--- src/rtl/regfile_write_arbiter.sv ---
// Register-file write-port arbiter.
// After reset it clears every register, then shares the single write port
// between the WB stage (priority) and the multicycle MUL unit (valid/ready).
// A saturating starvation counter forces a MUL grant after StarveLimit
// consecutive blocked cycles so MUL always makes forward progress.
module regfile_write_arbiter #(
    parameter int unsigned RegWidth    = 16,
    parameter int unsigned AddrBits    = 3,
    parameter int unsigned StarveLimit = 3
) (
    input  logic                CLK,
    input  logic                RST,
    input  logic                WB_Valid,
    input  logic [AddrBits-1:0] WB_Addr,
    input  logic [RegWidth-1:0] WB_Data,
    output logic                WB_Stall,
    input  logic                MUL_Valid,
    input  logic [AddrBits-1:0] MUL_Addr,
    input  logic [RegWidth-1:0] MUL_Data,
    output logic                MUL_Ready,
    output logic                WriteEN,
    output logic [AddrBits-1:0] WriteAddr,
    output logic [RegWidth-1:0] WriteData,
    output logic                Init_Done
);

    localparam int unsigned StarveW = (StarveLimit < 1) ? 1 : $clog2(StarveLimit + 1);
    localparam logic [StarveW-1:0] StarveMax = StarveW'(StarveLimit);
    localparam logic [AddrBits-1:0] LastAddr = {AddrBits{1'b1}};

    localparam logic StInit = 1'b0;
    localparam logic StRun  = 1'b1;

    logic                state_q, state_d;
    logic [AddrBits-1:0] init_cnt_q, init_cnt_d;
    logic [StarveW-1:0]  starve_cnt_q, starve_cnt_d;
    logic                write_en_q, write_en_d;
    logic [AddrBits-1:0] write_addr_q, write_addr_d;
    logic [RegWidth-1:0] write_data_q, write_data_d;
    logic                init_done_q, init_done_d;

    logic run;
    logic force_mul;
    logic mul_ready;
    logic wb_stall;
    logic wb_accept;

    // Combinational grant: WB wins unless MUL has been starved long enough.
    always_comb begin
        run       = (state_q == StRun);
        force_mul = run && MUL_Valid && (starve_cnt_q == StarveMax);
        mul_ready = run && MUL_Valid && (!WB_Valid || force_mul);
        // Stall covers INIT too so WB never believes a write landed during the clear.
        wb_stall  = !run || (WB_Valid && force_mul);
        wb_accept = run && WB_Valid && !wb_stall;
    end

    assign MUL_Ready = mul_ready;
    assign WB_Stall  = wb_stall;
    assign WriteEN   = write_en_q;
    assign WriteAddr = write_addr_q;
    assign WriteData = write_data_q;
    assign Init_Done = init_done_q;

    // Next-state: init sweep, registered write issue and starvation tracking.
    always_comb begin
        state_d      = state_q;
        init_cnt_d   = init_cnt_q;
        starve_cnt_d = starve_cnt_q;
        write_en_d   = 1'b0;
        write_addr_d = write_addr_q;
        write_data_d = write_data_q;
        init_done_d  = init_done_q;

        if (state_q == StInit) begin
            write_en_d   = 1'b1;
            write_addr_d = init_cnt_q;
            write_data_d = '0;
            init_cnt_d   = init_cnt_q + 1'b1;
            if (init_cnt_q == LastAddr) begin
                state_d     = StRun;
                init_done_d = 1'b1;
            end
        end else begin
            if (mul_ready) begin
                write_en_d   = 1'b1;
                write_addr_d = MUL_Addr;
                write_data_d = MUL_Data;
            end else if (wb_accept) begin
                write_en_d   = 1'b1;
                write_addr_d = WB_Addr;
                write_data_d = WB_Data;
            end

            if (MUL_Valid && !mul_ready) begin
                if (starve_cnt_q != StarveMax) begin
                    starve_cnt_d = starve_cnt_q + 1'b1;
                end
            end else begin
                starve_cnt_d = '0;
            end
        end
    end

    // State registers; reset drops any write not yet seen by the register file.
    always_ff @(posedge CLK or negedge RST) begin
        if (!RST) begin
            state_q      <= StInit;
            init_cnt_q   <= '0;
            starve_cnt_q <= '0;
            write_en_q   <= 1'b0;
            write_addr_q <= '0;
            write_data_q <= '0;
            init_done_q  <= 1'b0;
        end else begin
            state_q      <= state_d;
            init_cnt_q   <= init_cnt_d;
            starve_cnt_q <= starve_cnt_d;
            write_en_q   <= write_en_d;
            write_addr_q <= write_addr_d;
            write_data_q <= write_data_d;
            init_done_q  <= init_done_d;
        end
    end

endmodule

--- config.mk ---
export PLATFORM = ihp-sg13g2
export DESIGN_NAME = regfile_write_arbiter
export DESIGN_NICKNAME = d
export VERILOG_FILES = /design/src/rtl/regfile_write_arbiter.sv
export SDC_FILE = /design/constraint.sdc
export NUM_CORES = 1
export LEC_CHECK = 0
export BUFFER_PORTS_ARGS = -buffer_cell sg13g2_buf_2
export CORE_MARGIN = 20
export CORE_UTILIZATION = 49
export CTS_CLUSTER_DIAMETER = 50
export CTS_CLUSTER_SIZE = 5
export DETAILED_ROUTE_END_ITERATION = 8
export PLACE_DENSITY = 0.79
export SETUP_SLACK_MARGIN = 0.4
export SYNTH_ARGS = -nofsm -noshare
export SYNTH_HDL_FRONTEND = slang
export SYNTH_SLANG_ARGS = --single-unit
export TNS_END_PERCENT = 20
--- constraint.sdc ---
create_clock -name CLK -period 1.4 [get_ports CLK]
set_input_delay 0.28 -clock CLK [delete_from_list [all_inputs] [get_ports CLK]]
set_output_delay 0.28 -clock CLK [all_outputs]
set_load 0.01 [all_outputs]
==> results.yml, run 1 <==
run_status:
  status: "complete, no violations"
finish:
  stdcell_count: 231
  fin_util_pct: 67.6
  layout-drive-gt1-share_pct: 40.7
  antenna_cells: 0
  fill_cells: 243
  area_growth_pct: 30.5
  final_nets: 274
timing:
  drv_fanout: 0
  rsz0062_at_grt: "true"
  skew_ns: 0.00808
  max_freq_mhz: 976
  hold_viol_final: 0
  slew-limit-headroom_pct: 90.1
  tightest_slew_ns: 0.249
  tns_ns: 0
  finalCritPeriodShare_pct: 73.2
  slew_viol_final: 0
  period_needed_ns: 1.02
  setup_violations: 0
global_routing:
  grt_pass1_vias: 1371
  grtUsageTotal_pct: 6.95
  grt-ovfl-total: 0
  grt_max_degree: 9
  grt_pass1_wl_um: 9320
  antenna_found_initial: 0
logic_synthesis:
  ys.flop_type: "dfrbpq_1"
  yosys.area.top_type: "dfrbpq_1"
  ys_top_cells_by_count: "dfrbpq_1 (27), inv_1 (21), nand3_1 (18)"
  ys_seq_area_share_pct: 52.8
  syn_avg_cell_area_um2: 17.5
  synth_cell_types: 23
  netlist_area_um2: 2510
  synthTopCellsByArea: "dfrbpq_1 (53%), a22oi_1 (7.4%), nand3_1 (6.5%)"
  yosysMostFrequentCell: "dfrbpq_1"
  synth_nets: 185
  synth_seq_cells: 27
  synth_warnings: 1
  synth_top_cell_area_share_pct: 52.8
  synthCells: 143
place:
  hpwl_um: 4830
  numPortBuffers: 64
  place_congestion: 0.600
  place_inst: 215
hold_path:
  hold_class: "input pin to flip-flop"
drt:
  wl_metal3_um: 2450
  viasPerCell: 5.86
  routed-wl-metal4_um: 131
  first_iter_violations: 93
  drc: 0
  vias: 1354
  postRouteAntennaNets: 0
  wl_per_cell_um: 27.0
  first_pass_iters: 4
  wirelength_um: 6240
  metal2Wirelength_um: 3670
setup_path:
  critPathSlowestCell: "dfrbpq_2"
  crit_type: "flip-flop to primary output"
  cp_cell_sequence: "buf_8 > nand4_1 > nand2_1 > buf_2"
  critPathBufInv: 2
  end_kind: "primary output"
  cp.arrival_ns: 0.74
  cp-start-kind: "flip-flop"
  worstPathRequired_ns: 1.12
  cpPeakStageDelay_ns: 0.21
  crit_fanout: 3
  cpLargestDelayFamily: "flip-flops"
die:
  core-area_um2: 4830
  n_tap_cell: 0
  initial_core_util_pct: 51.8
  die_height_um: 112
  row_count: 18
  ioPinCount: 65
  die_area_um2: 12400
  dieWidth_um: 112
pwr:
  combPwrFrac_pct: 13.8
  p_total_uw: 1630
  pwr-share-clk_pct: 18.5
  p_int_uw: 1330
  pwr-share-seq_pct: 67.7
  power_switching_uw: 300
  power_leakage_uw: 0.119
  switching_share_pct: 18.4
  power_density_nw_per_um2: 499
  peakVddDrop_uv: 4730
clock_network:
  root_buffer: "buf_4"
  cts.path.max_buffers: 2
  clk_latency_ns: 0.20
  cts.sinks: 27
  cts_tree: "done"
  numCtsBuffers: 5
  clkSlewWorstSetupHoldPaths_ns: 0.05
  h-tree-depth: 2
run:
  max_cap_viol_count: 0
[power by group through the flow]
| stage | sequential [uW] | clock [uW] | combinational (uW) |
|---|---|---|---|
| finish | 1110 | 302 | 225 |
| detailed placement | 1120 | 0 | 206 |
| global placement | 1120 | 0 | 200 |
| global route | 1110 | 332 | 245 |
| floorplan | 1130 | 0 | 84.5 |
| CTS | 1110 | 302 | 221 |
[metal layers]
layer   vias up  track usage, %  part of all wire [%]
Metal1      698               -                     -
Metal2      618            20.3                    59
Metal3       38            9.08                    39
Metal4        0               0                   2.1
Metal5        -               0                     0
[state kept, by name, summed over array words and instances (netlist names)]
name          flops
Init_Done         1
WriteData        16
WriteEN           1
WriteAddr         3
starve_cnt_q      2
run               1
init_cnt_q        3
[cells in the final DEF (no fill, tap or decap), types with 4 or more instances in the layout]
| cell type | synthesis | final |
|---|---|---|
| buf_1 | 3 | 15 |
| buf_2 | 0 | 72 |
| a21oi_1 | 13 | 13 |
| buf_4 | 2 | 7 |
| inv_1 | 21 | 22 |
| nand2_1 | 7 | 6 |
| a22oi_1 | 17 | 17 |
| dfrbpq_1 | 27 | 24 |
| nor2_1 | 4 | 4 |
| nand3_1 | 18 | 18 |
[stage by stage]
| stage | cell area (um^2) | hold slack (ns) | setup WS (ns) |
|---|---|---|---|
| floorplan | 2510 | 0.269 | 0.427 |
| global placement | 3030 | 0.274 | 0.249 |
| detailed placement | 3030 | 0.277 | 0.199 |
| CTS | 3240 | 0.259 | 0.386 |
| global route | 3270 | 0.254 | 0.321 |
| finish | 3270 | 0.260 | 0.375 |
[tightest hold or removal path, delay by kind of cell]
| kind | cells | cell delay (ns) |
|---|---|---|
| buf+inv | 1 | 0.06 |
| compound gates | 1 | 0.06 |
| simple gates | 1 | 0.04 |
[what timing repair did]
action | in CTS | in global routing
hold buffers | 0 | 0
endpoints found under the setup margin | 21 | 21
gates resized for setup | 11 | 5
setup buffers | 9 | 1
pin swaps | 3 | 1
[cells by family after synthesis]
| group | after synthesis | share of synthesized area, % |
|---|---|---|
| buf+inv | 34 | 13.5 |
| xor+xnor | 3 | 1.74 |
| simple gates | 35 | 12.4 |
| compound gates | 42 | 18.2 |
| mux | 2 | 1.45 |
| flops | 27 | 52.8 |
[worst paths after layout]
path                           endpoint            start  slack, ns  depth (start not counted)
max                            WB_Stall  starve_cnt_q[1]       0.38                          4
min                        WriteAddr[2]       WB_Addr[2]       0.26                          3
max reg2reg                WriteData[4]  starve_cnt_q[1]       0.39                          7
min reg2reg                   Init_Done        Init_Done       0.29                          1
max in group asynchronous  WriteData[9]              RST       0.81                          2
min in group asynchronous           run              RST       0.27                          1
[final cells by class]
cell class | count | area [um^2] | area share [%]
clock inverter | 1 | 5.44 | 0.166
inverter | 24 | 151 | 4.61
sequential | 27 | 1330 | 40.6
multi-input combinational | 82 | 851 | 26.0
timing repair buffer | 92 | 862 | 26.4
clock buffer | 5 | 72.6 | 2.22
(Power assumes the default switching activity.)
==> run 2: changes to the inputs <==
--- a/config.mk
+++ b/config.mk
@@ -7,11 +7,11 @@
 export LEC_CHECK = 0
 export BUFFER_PORTS_ARGS = -buffer_cell sg13g2_buf_2
 export CORE_MARGIN = 20
-export CORE_UTILIZATION = 49
+export CORE_UTILIZATION = 44
 export CTS_CLUSTER_DIAMETER = 50
 export CTS_CLUSTER_SIZE = 5
 export DETAILED_ROUTE_END_ITERATION = 8
-export PLACE_DENSITY = 0.79
+export PLACE_DENSITY = 0.74
 export SETUP_SLACK_MARGIN = 0.4
 export SYNTH_ARGS = -nofsm -noshare
 export SYNTH_HDL_FRONTEND = slang
==> constraint.sdc (replaced) <==
create_clock -name CLK -period 0.9 [get_ports CLK]
set_input_delay 0.18 -clock CLK [delete_from_list [all_inputs] [get_ports CLK]]
set_output_delay 0.18 -clock CLK [all_outputs]
set_load 0.01 [all_outputs]
==> run 2 against run 1 <==
Compared with the run above: the run now ends with setup timing unresolved; wire length up 11%; design area up 16%; power up 66%; utilization up 2.6 points; setup slack worse by 0.41 ns; hold slack worse by 0.10 ns; critical path type is now flip-flop to flip-flop; largest cell class unchanged; highest routed layer unchanged.
==> results.yml, run 2 (synthesized netlist as in run 1, its figures left out) <==
drt:
  viasPerCell: 5.86
  postRouteAntennaNets: 0
  wl_per_cell_um: 28.3
  drc: 0
  first_iter_violations: 90
  first_pass_iters: 4
  wirelength_um: 6910
  vias: 1431
setup_path:
  cpPeakStageDelay_ns: 0.22
  endpoint: "WriteData[5]"
  cp.arrival_ns: 1.00
  cp.depth: 7
  cpLargestDelayFamily: "buffers and inverters"
  path_common_cell: "buf_8"
  end_kind: "flip-flop"
  cp_cell_sequence: "buf_8 > inv_8 > nor3_2 > buf_8 > buf_8 > a21oi_1 > a22oi_1"
  reg2reg_setup_slack_ns: -0.04
  rr_worst_depth: 7
  rr_startpoint: "run"
  r2r_end: "WriteData[5]"
  crit_fanout: 6
  cp-start-kind: "flip-flop"
  crit_start: "run"
  critPathBufInv: 4
  critPathSlowestCell: "dfrbpq_2"
  crit_type: "flip-flop to flip-flop"
  worstPathRequired_ns: 0.97
hold_path:
  hold_class: "input pin to flip-flop"
finish:
  multi_input_area_um2: 875
  mostFrequentLayoutCell: "buf_2"
  mostFrequentLayoutCells: "buf_2 (66), inv_1 (22), nand3_1 (18), buf_8 (18)"
  antenna_cells: 0
  area_growth_pct: 50.8
  final_nets: 285
  fin_util_pct: 70.3
  layout-drive-gt1-share_pct: 49.2
  seq_area_um2: 1340
  largest_reg_flops: 16
  fill_cells: 269
die:
  initial_core_util_pct: 46.6
  ioPinCount: 65
  die_height_um: 115
  row_count: 19
  die_area_um2: 13300
  core-area_um2: 5380
  dieWidth_um: 115
  n_tap_cell: 0
timing:
  max_freq_mhz: 1070
  hold_viol_final: 0
  period_needed_ns: 0.935
  slew-limit-headroom_pct: 94.5
  rsz0062_at_grt: "true"
  tns_ns: -0.145
  setup_violations: 10
  drv_fanout: 0
  slew_viol_final: 0
  finalCritPeriodShare_pct: 104
  tightest_slew_ns: 0.138
  setup_slack_ns: -0.0353
  skew_ns: 0.00536
place:
  place_congestion: 0.600
  hpwl_um: 5190
  numPortBuffers: 64
run:
  max_cap_viol_count: 0
clock_network:
  numCtsBuffers: 5
  clkSlewWorstSetupHoldPaths_ns: 0.05
  cts.sinks: 27
  cts_tree: "done"
  cts.path.max_buffers: 2
  h-tree-depth: 2
  root_buffer: "buf_4"
  holdBufCountCts: 0
  clk_latency_ns: 0.20
pwr:
  combPwrFrac_pct: 17.5
  switching_share_pct: 18.4
  pwr-share-seq_pct: 64.1
  p_total_uw: 2710
  power_density_nw_per_um2: 718
  power_leakage_uw: 0.134
  pwr-share-clk_pct: 18.3
  power_switching_uw: 499
  peakVddDrop_uv: 9750
  p_int_uw: 2210
global_routing:
  grt-ovfl-total: 0
  grt_pass1_wl_um: 10100
  antenna_found_initial: 0
  grt_max_degree: 9
  grtUsageTotal_pct: 6.97
  grt_pass1_vias: 1444
run_status:
  status: "finished with violations"
  violations: "setup timing"
run 2: changes by cell type in the layout (fill, tap and decap cells not counted), sizes merged:
| cell | previous run | this run |
|---|---|---|
| buf | 97 | 110 |
run 2: worst min path at each step:
stage	slack [ns]	end	from	depth (start not counted)
after global routing	0.13	WriteData[7]	WB_Data[7]	3
after CTS	0.14	WriteData[7]	WB_Data[7]	3
after floorplan	0.27	init_cnt_q[1]	init_cnt_q[1]	1
after detailed placement	0.28	Init_Done	Init_Done	1
final	0.16	WriteData[14]	WB_Data[14]	3
after global placement	0.27	Init_Done	Init_Done	1
run 2: per-layer routing:
metal / GRT usage (%) / up-vias / routed length, um
Metal5: 0 / - / 0
Metal1: - / 719 / -
Metal2: 18.9 / 667 / 3840
Metal4: 0 / 0 / 166
Metal3: 10.1 / 45 / 2900
run 2: power groups by stage:
| stage | logic (uW) | registers, uW | clock network (uW) |
|---|---|---|---|
| CTS | 416 | 1720 | 505 |
| global route | 508 | 1740 | 555 |
| floorplan | 135 | 1750 | 0 |
| detailed placement | 372 | 1740 | 0 |
| global placement | 358 | 1730 | 0 |
| finish | 476 | 1740 | 497 |
run 2: through the flow:
stage / setup WS [ns] / hold slack [ns] / cells / area (um^2)
after floorplan: -0.0101 / 0.269 / 143 / 2520
after global placement: -0.0194 / 0.272 / 223 / 3240
after detailed placement: -0.0699 / 0.282 / 223 / 3240
after CTS: -0.0177 / 0.143 / 240 / 3590
after global routing: -0.0847 / 0.131 / 244 / 3780
final: -0.0353 / 0.156 / 244 / 3780
run 2: worst min-delay path, stage by stage:
cell	delay (ns)
buf_2	0.06
nand3_1	0.04
a22oi_1	0.05
run 2: timing repair:
action,in CTS,in global routing
endpoints found under the setup margin,50,50
gates cloned,0,0
setup buffers,9,4
pin swaps,28,7
gates resized for setup,28,20
run 2: layout make-up:
class	count	area share (%)
timing repair buffer	103	34.8
inverter	24	4.08
multi-input combinational	82	23.1
clock buffer	7	2.30
sequential	27	35.6
clock inverter	1	0.144
==> run 3: changes to the inputs <==
--- a/config.mk
+++ b/config.mk
@@ -11,8 +11,9 @@
 export CTS_CLUSTER_DIAMETER = 50
 export CTS_CLUSTER_SIZE = 5
 export DETAILED_ROUTE_END_ITERATION = 8
-export PLACE_DENSITY = 0.74
+export PLACE_DENSITY = 0.86
 export SETUP_SLACK_MARGIN = 0.4
+export SLEW_MARGIN = 5
 export SYNTH_ARGS = -nofsm -noshare
 export SYNTH_HDL_FRONTEND = slang
 export SYNTH_SLANG_ARGS = --single-unit
==> run 3 against run 2 <==
Compared with the run above: the run still ends with setup timing unresolved; clock skew rose by 0.0012 ns; sequential cell count unchanged; power down 1.6%; maximum frequency fell by 5.4%; global-route usage shrank 0.59 points; highest routed layer unchanged.
==> results.yml, run 3 (synthesized netlist as in run 1, its figures left out) <==
run_status:
  status: "finished with violations"
  violations: "setup timing"
drt:
  drc: 0
  vias: 1376
  wl_per_cell_um: 26.4
  first_iter_violations: 60
  wirelength_um: 6370
  first_pass_iters: 4
  wl_metal3_um: 2500
  top_layer: "Metal4"
  postRouteAntennaNets: 0
  viasPerCell: 5.71
  metal2Wirelength_um: 3690
  routed-wl-metal4_um: 175
finish:
  multi_input_area_um2: 853
  antenna_cells: 0
  mostFrequentLayoutCell: "buf_2"
  final_nets: 282
  mostFrequentLayoutCells: "buf_2 (68), inv_1 (21), nand3_1 (18), a22oi_1 (17), buf_8 (17)"
  fill_cells: 266
  seq_area_um2: 1340
  area_growth_pct: 44.5
  stdcell_count: 241
  largest_reg_flops: 16
  layout-drive-gt1-share_pct: 48.1
setup_path:
  cp.arrival_ns: 1.04
  worstPathRequired_ns: 0.96
  cp_cell_sequence: "nand2_2 > a21o_2 > buf_1 > buf_8 > nand3_1 > a22oi_1"
  critPathSlowestCell: "dfrbpq_2"
  crit_type: "flip-flop to flip-flop"
  end_kind: "flip-flop"
  crit_fanout: 8
  cp-start-kind: "flip-flop"
  cpPeakStageDelay_ns: 0.20
global_routing:
  grt-ovfl-total: 0
  grt_pass1_vias: 1355
  grt_max_degree: 9
  antenna_found_initial: 0
  grt_pass1_wl_um: 9390
  grtUsageTotal_pct: 6.38
timing:
  drv_fanout: 0
  setup_slack_ns: -0.0890
  hold_viol_final: 0
  rsz0062_at_grt: "true"
  tightest_slew_ns: 0.223
  hold_ws_ns: 0.158
  skew_ns: 0.00658
  max_freq_mhz: 1010
  slew-limit-headroom_pct: 91.1
  setup_violations: 21
  slew_viol_final: 0
  period_needed_ns: 0.989
  finalCritPeriodShare_pct: 110
place:
  place_inst: 224
  place_congestion: 0.596
  hpwl_um: 4910
  numPortBuffers: 64
die:
  ioPinCount: 65
  die_height_um: 115
  n_tap_cell: 0
  core-area_um2: 5380
  dieWidth_um: 115
  initial_core_util_pct: 46.6
  die_area_um2: 13300
  row_count: 19
hold_path:
  hold_class: "input pin to flip-flop"
clock_network:
  numCtsBuffers: 5
  cts.path.max_buffers: 2
  cts_tree: "done"
  clkSlewWorstSetupHoldPaths_ns: 0.05
  holdBufCountCts: 0
  cts.sinks: 27
  h-tree-depth: 2
  clk_latency_ns: 0.20
  root_buffer: "buf_4"
pwr:
  power_density_nw_per_um2: 737
  peakVddDrop_uv: 6110
  power_leakage_uw: 0.143
run:
  max_cap_viol_count: 0
==> run 3: path summary, 6_finish.rpt <==
kind | start | end | slack [ns] | depth (start not counted)
max | starve_cnt_q[0] | WriteData[8] | -0.09 | 6
min | WB_Data[12] | WriteData[12] | 0.16 | 3
max reg2reg | starve_cnt_q[0] | WriteData[8] | -0.09 | 6
min reg2reg | Init_Done | Init_Done | 0.29 | 1
max in group asynchronous | RST | WriteData[13] | 0.42 | 2
min in group asynchronous | RST | WriteData[11] | 0.19 | 1
==> run 3: per-stage QoR <==
step	total power, uW	instance area [um^2]	util (%)	setup TNS, ns	worst slack (ns)
floorplan	1890	2520	-	-0.130	-0.0101
global placement	2090	3240	60.3	-0.0343	-0.0114
detailed placement	2100	3240	60.3	-0.384	-0.0799
CTS	2610	3480	64.8	-0.389	-0.0702
global route	2760	3620	67.3	-1.79	-0.130
finish	2670	3620	67.3	-0.690	-0.0890
==> run 3: cell type report <==
type / instances / share of cell area, %
repair buffers: 100 / 32.6
clock inverters: 1 / 0.150
inverters: 24 / 4.21
flip-flops and latches: 27 / 37.1
multi-input cells: 82 / 23.5
clock buffers: 7 / 2.40
==> run 3: critical path, delay by kind of cell (launching register included) <==
kind / cells / cell delay [ns]
AND/OR/NAND/NOR: 2 / 0.14
buffers and inverters: 2 / 0.24
flip-flops: 1 / 0.20
AO/OA/AOI/OAI: 2 / 0.27
==> run 3: where the power goes <==
part           total, uW  internal, uW  switching [uW]
registers           1740          1700            39.2
clock network        482           234             249
logic                446           260             186
total               2670          2190             474
==> run 3: per-layer routing <==
metal	vias up	global-route usage [%]
Metal3	40	9.03
Metal1	713	-
Metal5	-	0
Metal2	623	17.6
Metal4	0	0
==> run 3: timing repair <==
item / CTS / global route
pin swaps: 7 / 3
setup endpoints to repair: 50 / 50
resized for setup: 16 / 21
endpoints found under the hold margin: 0 / 0
setup buffers: 9 / 0
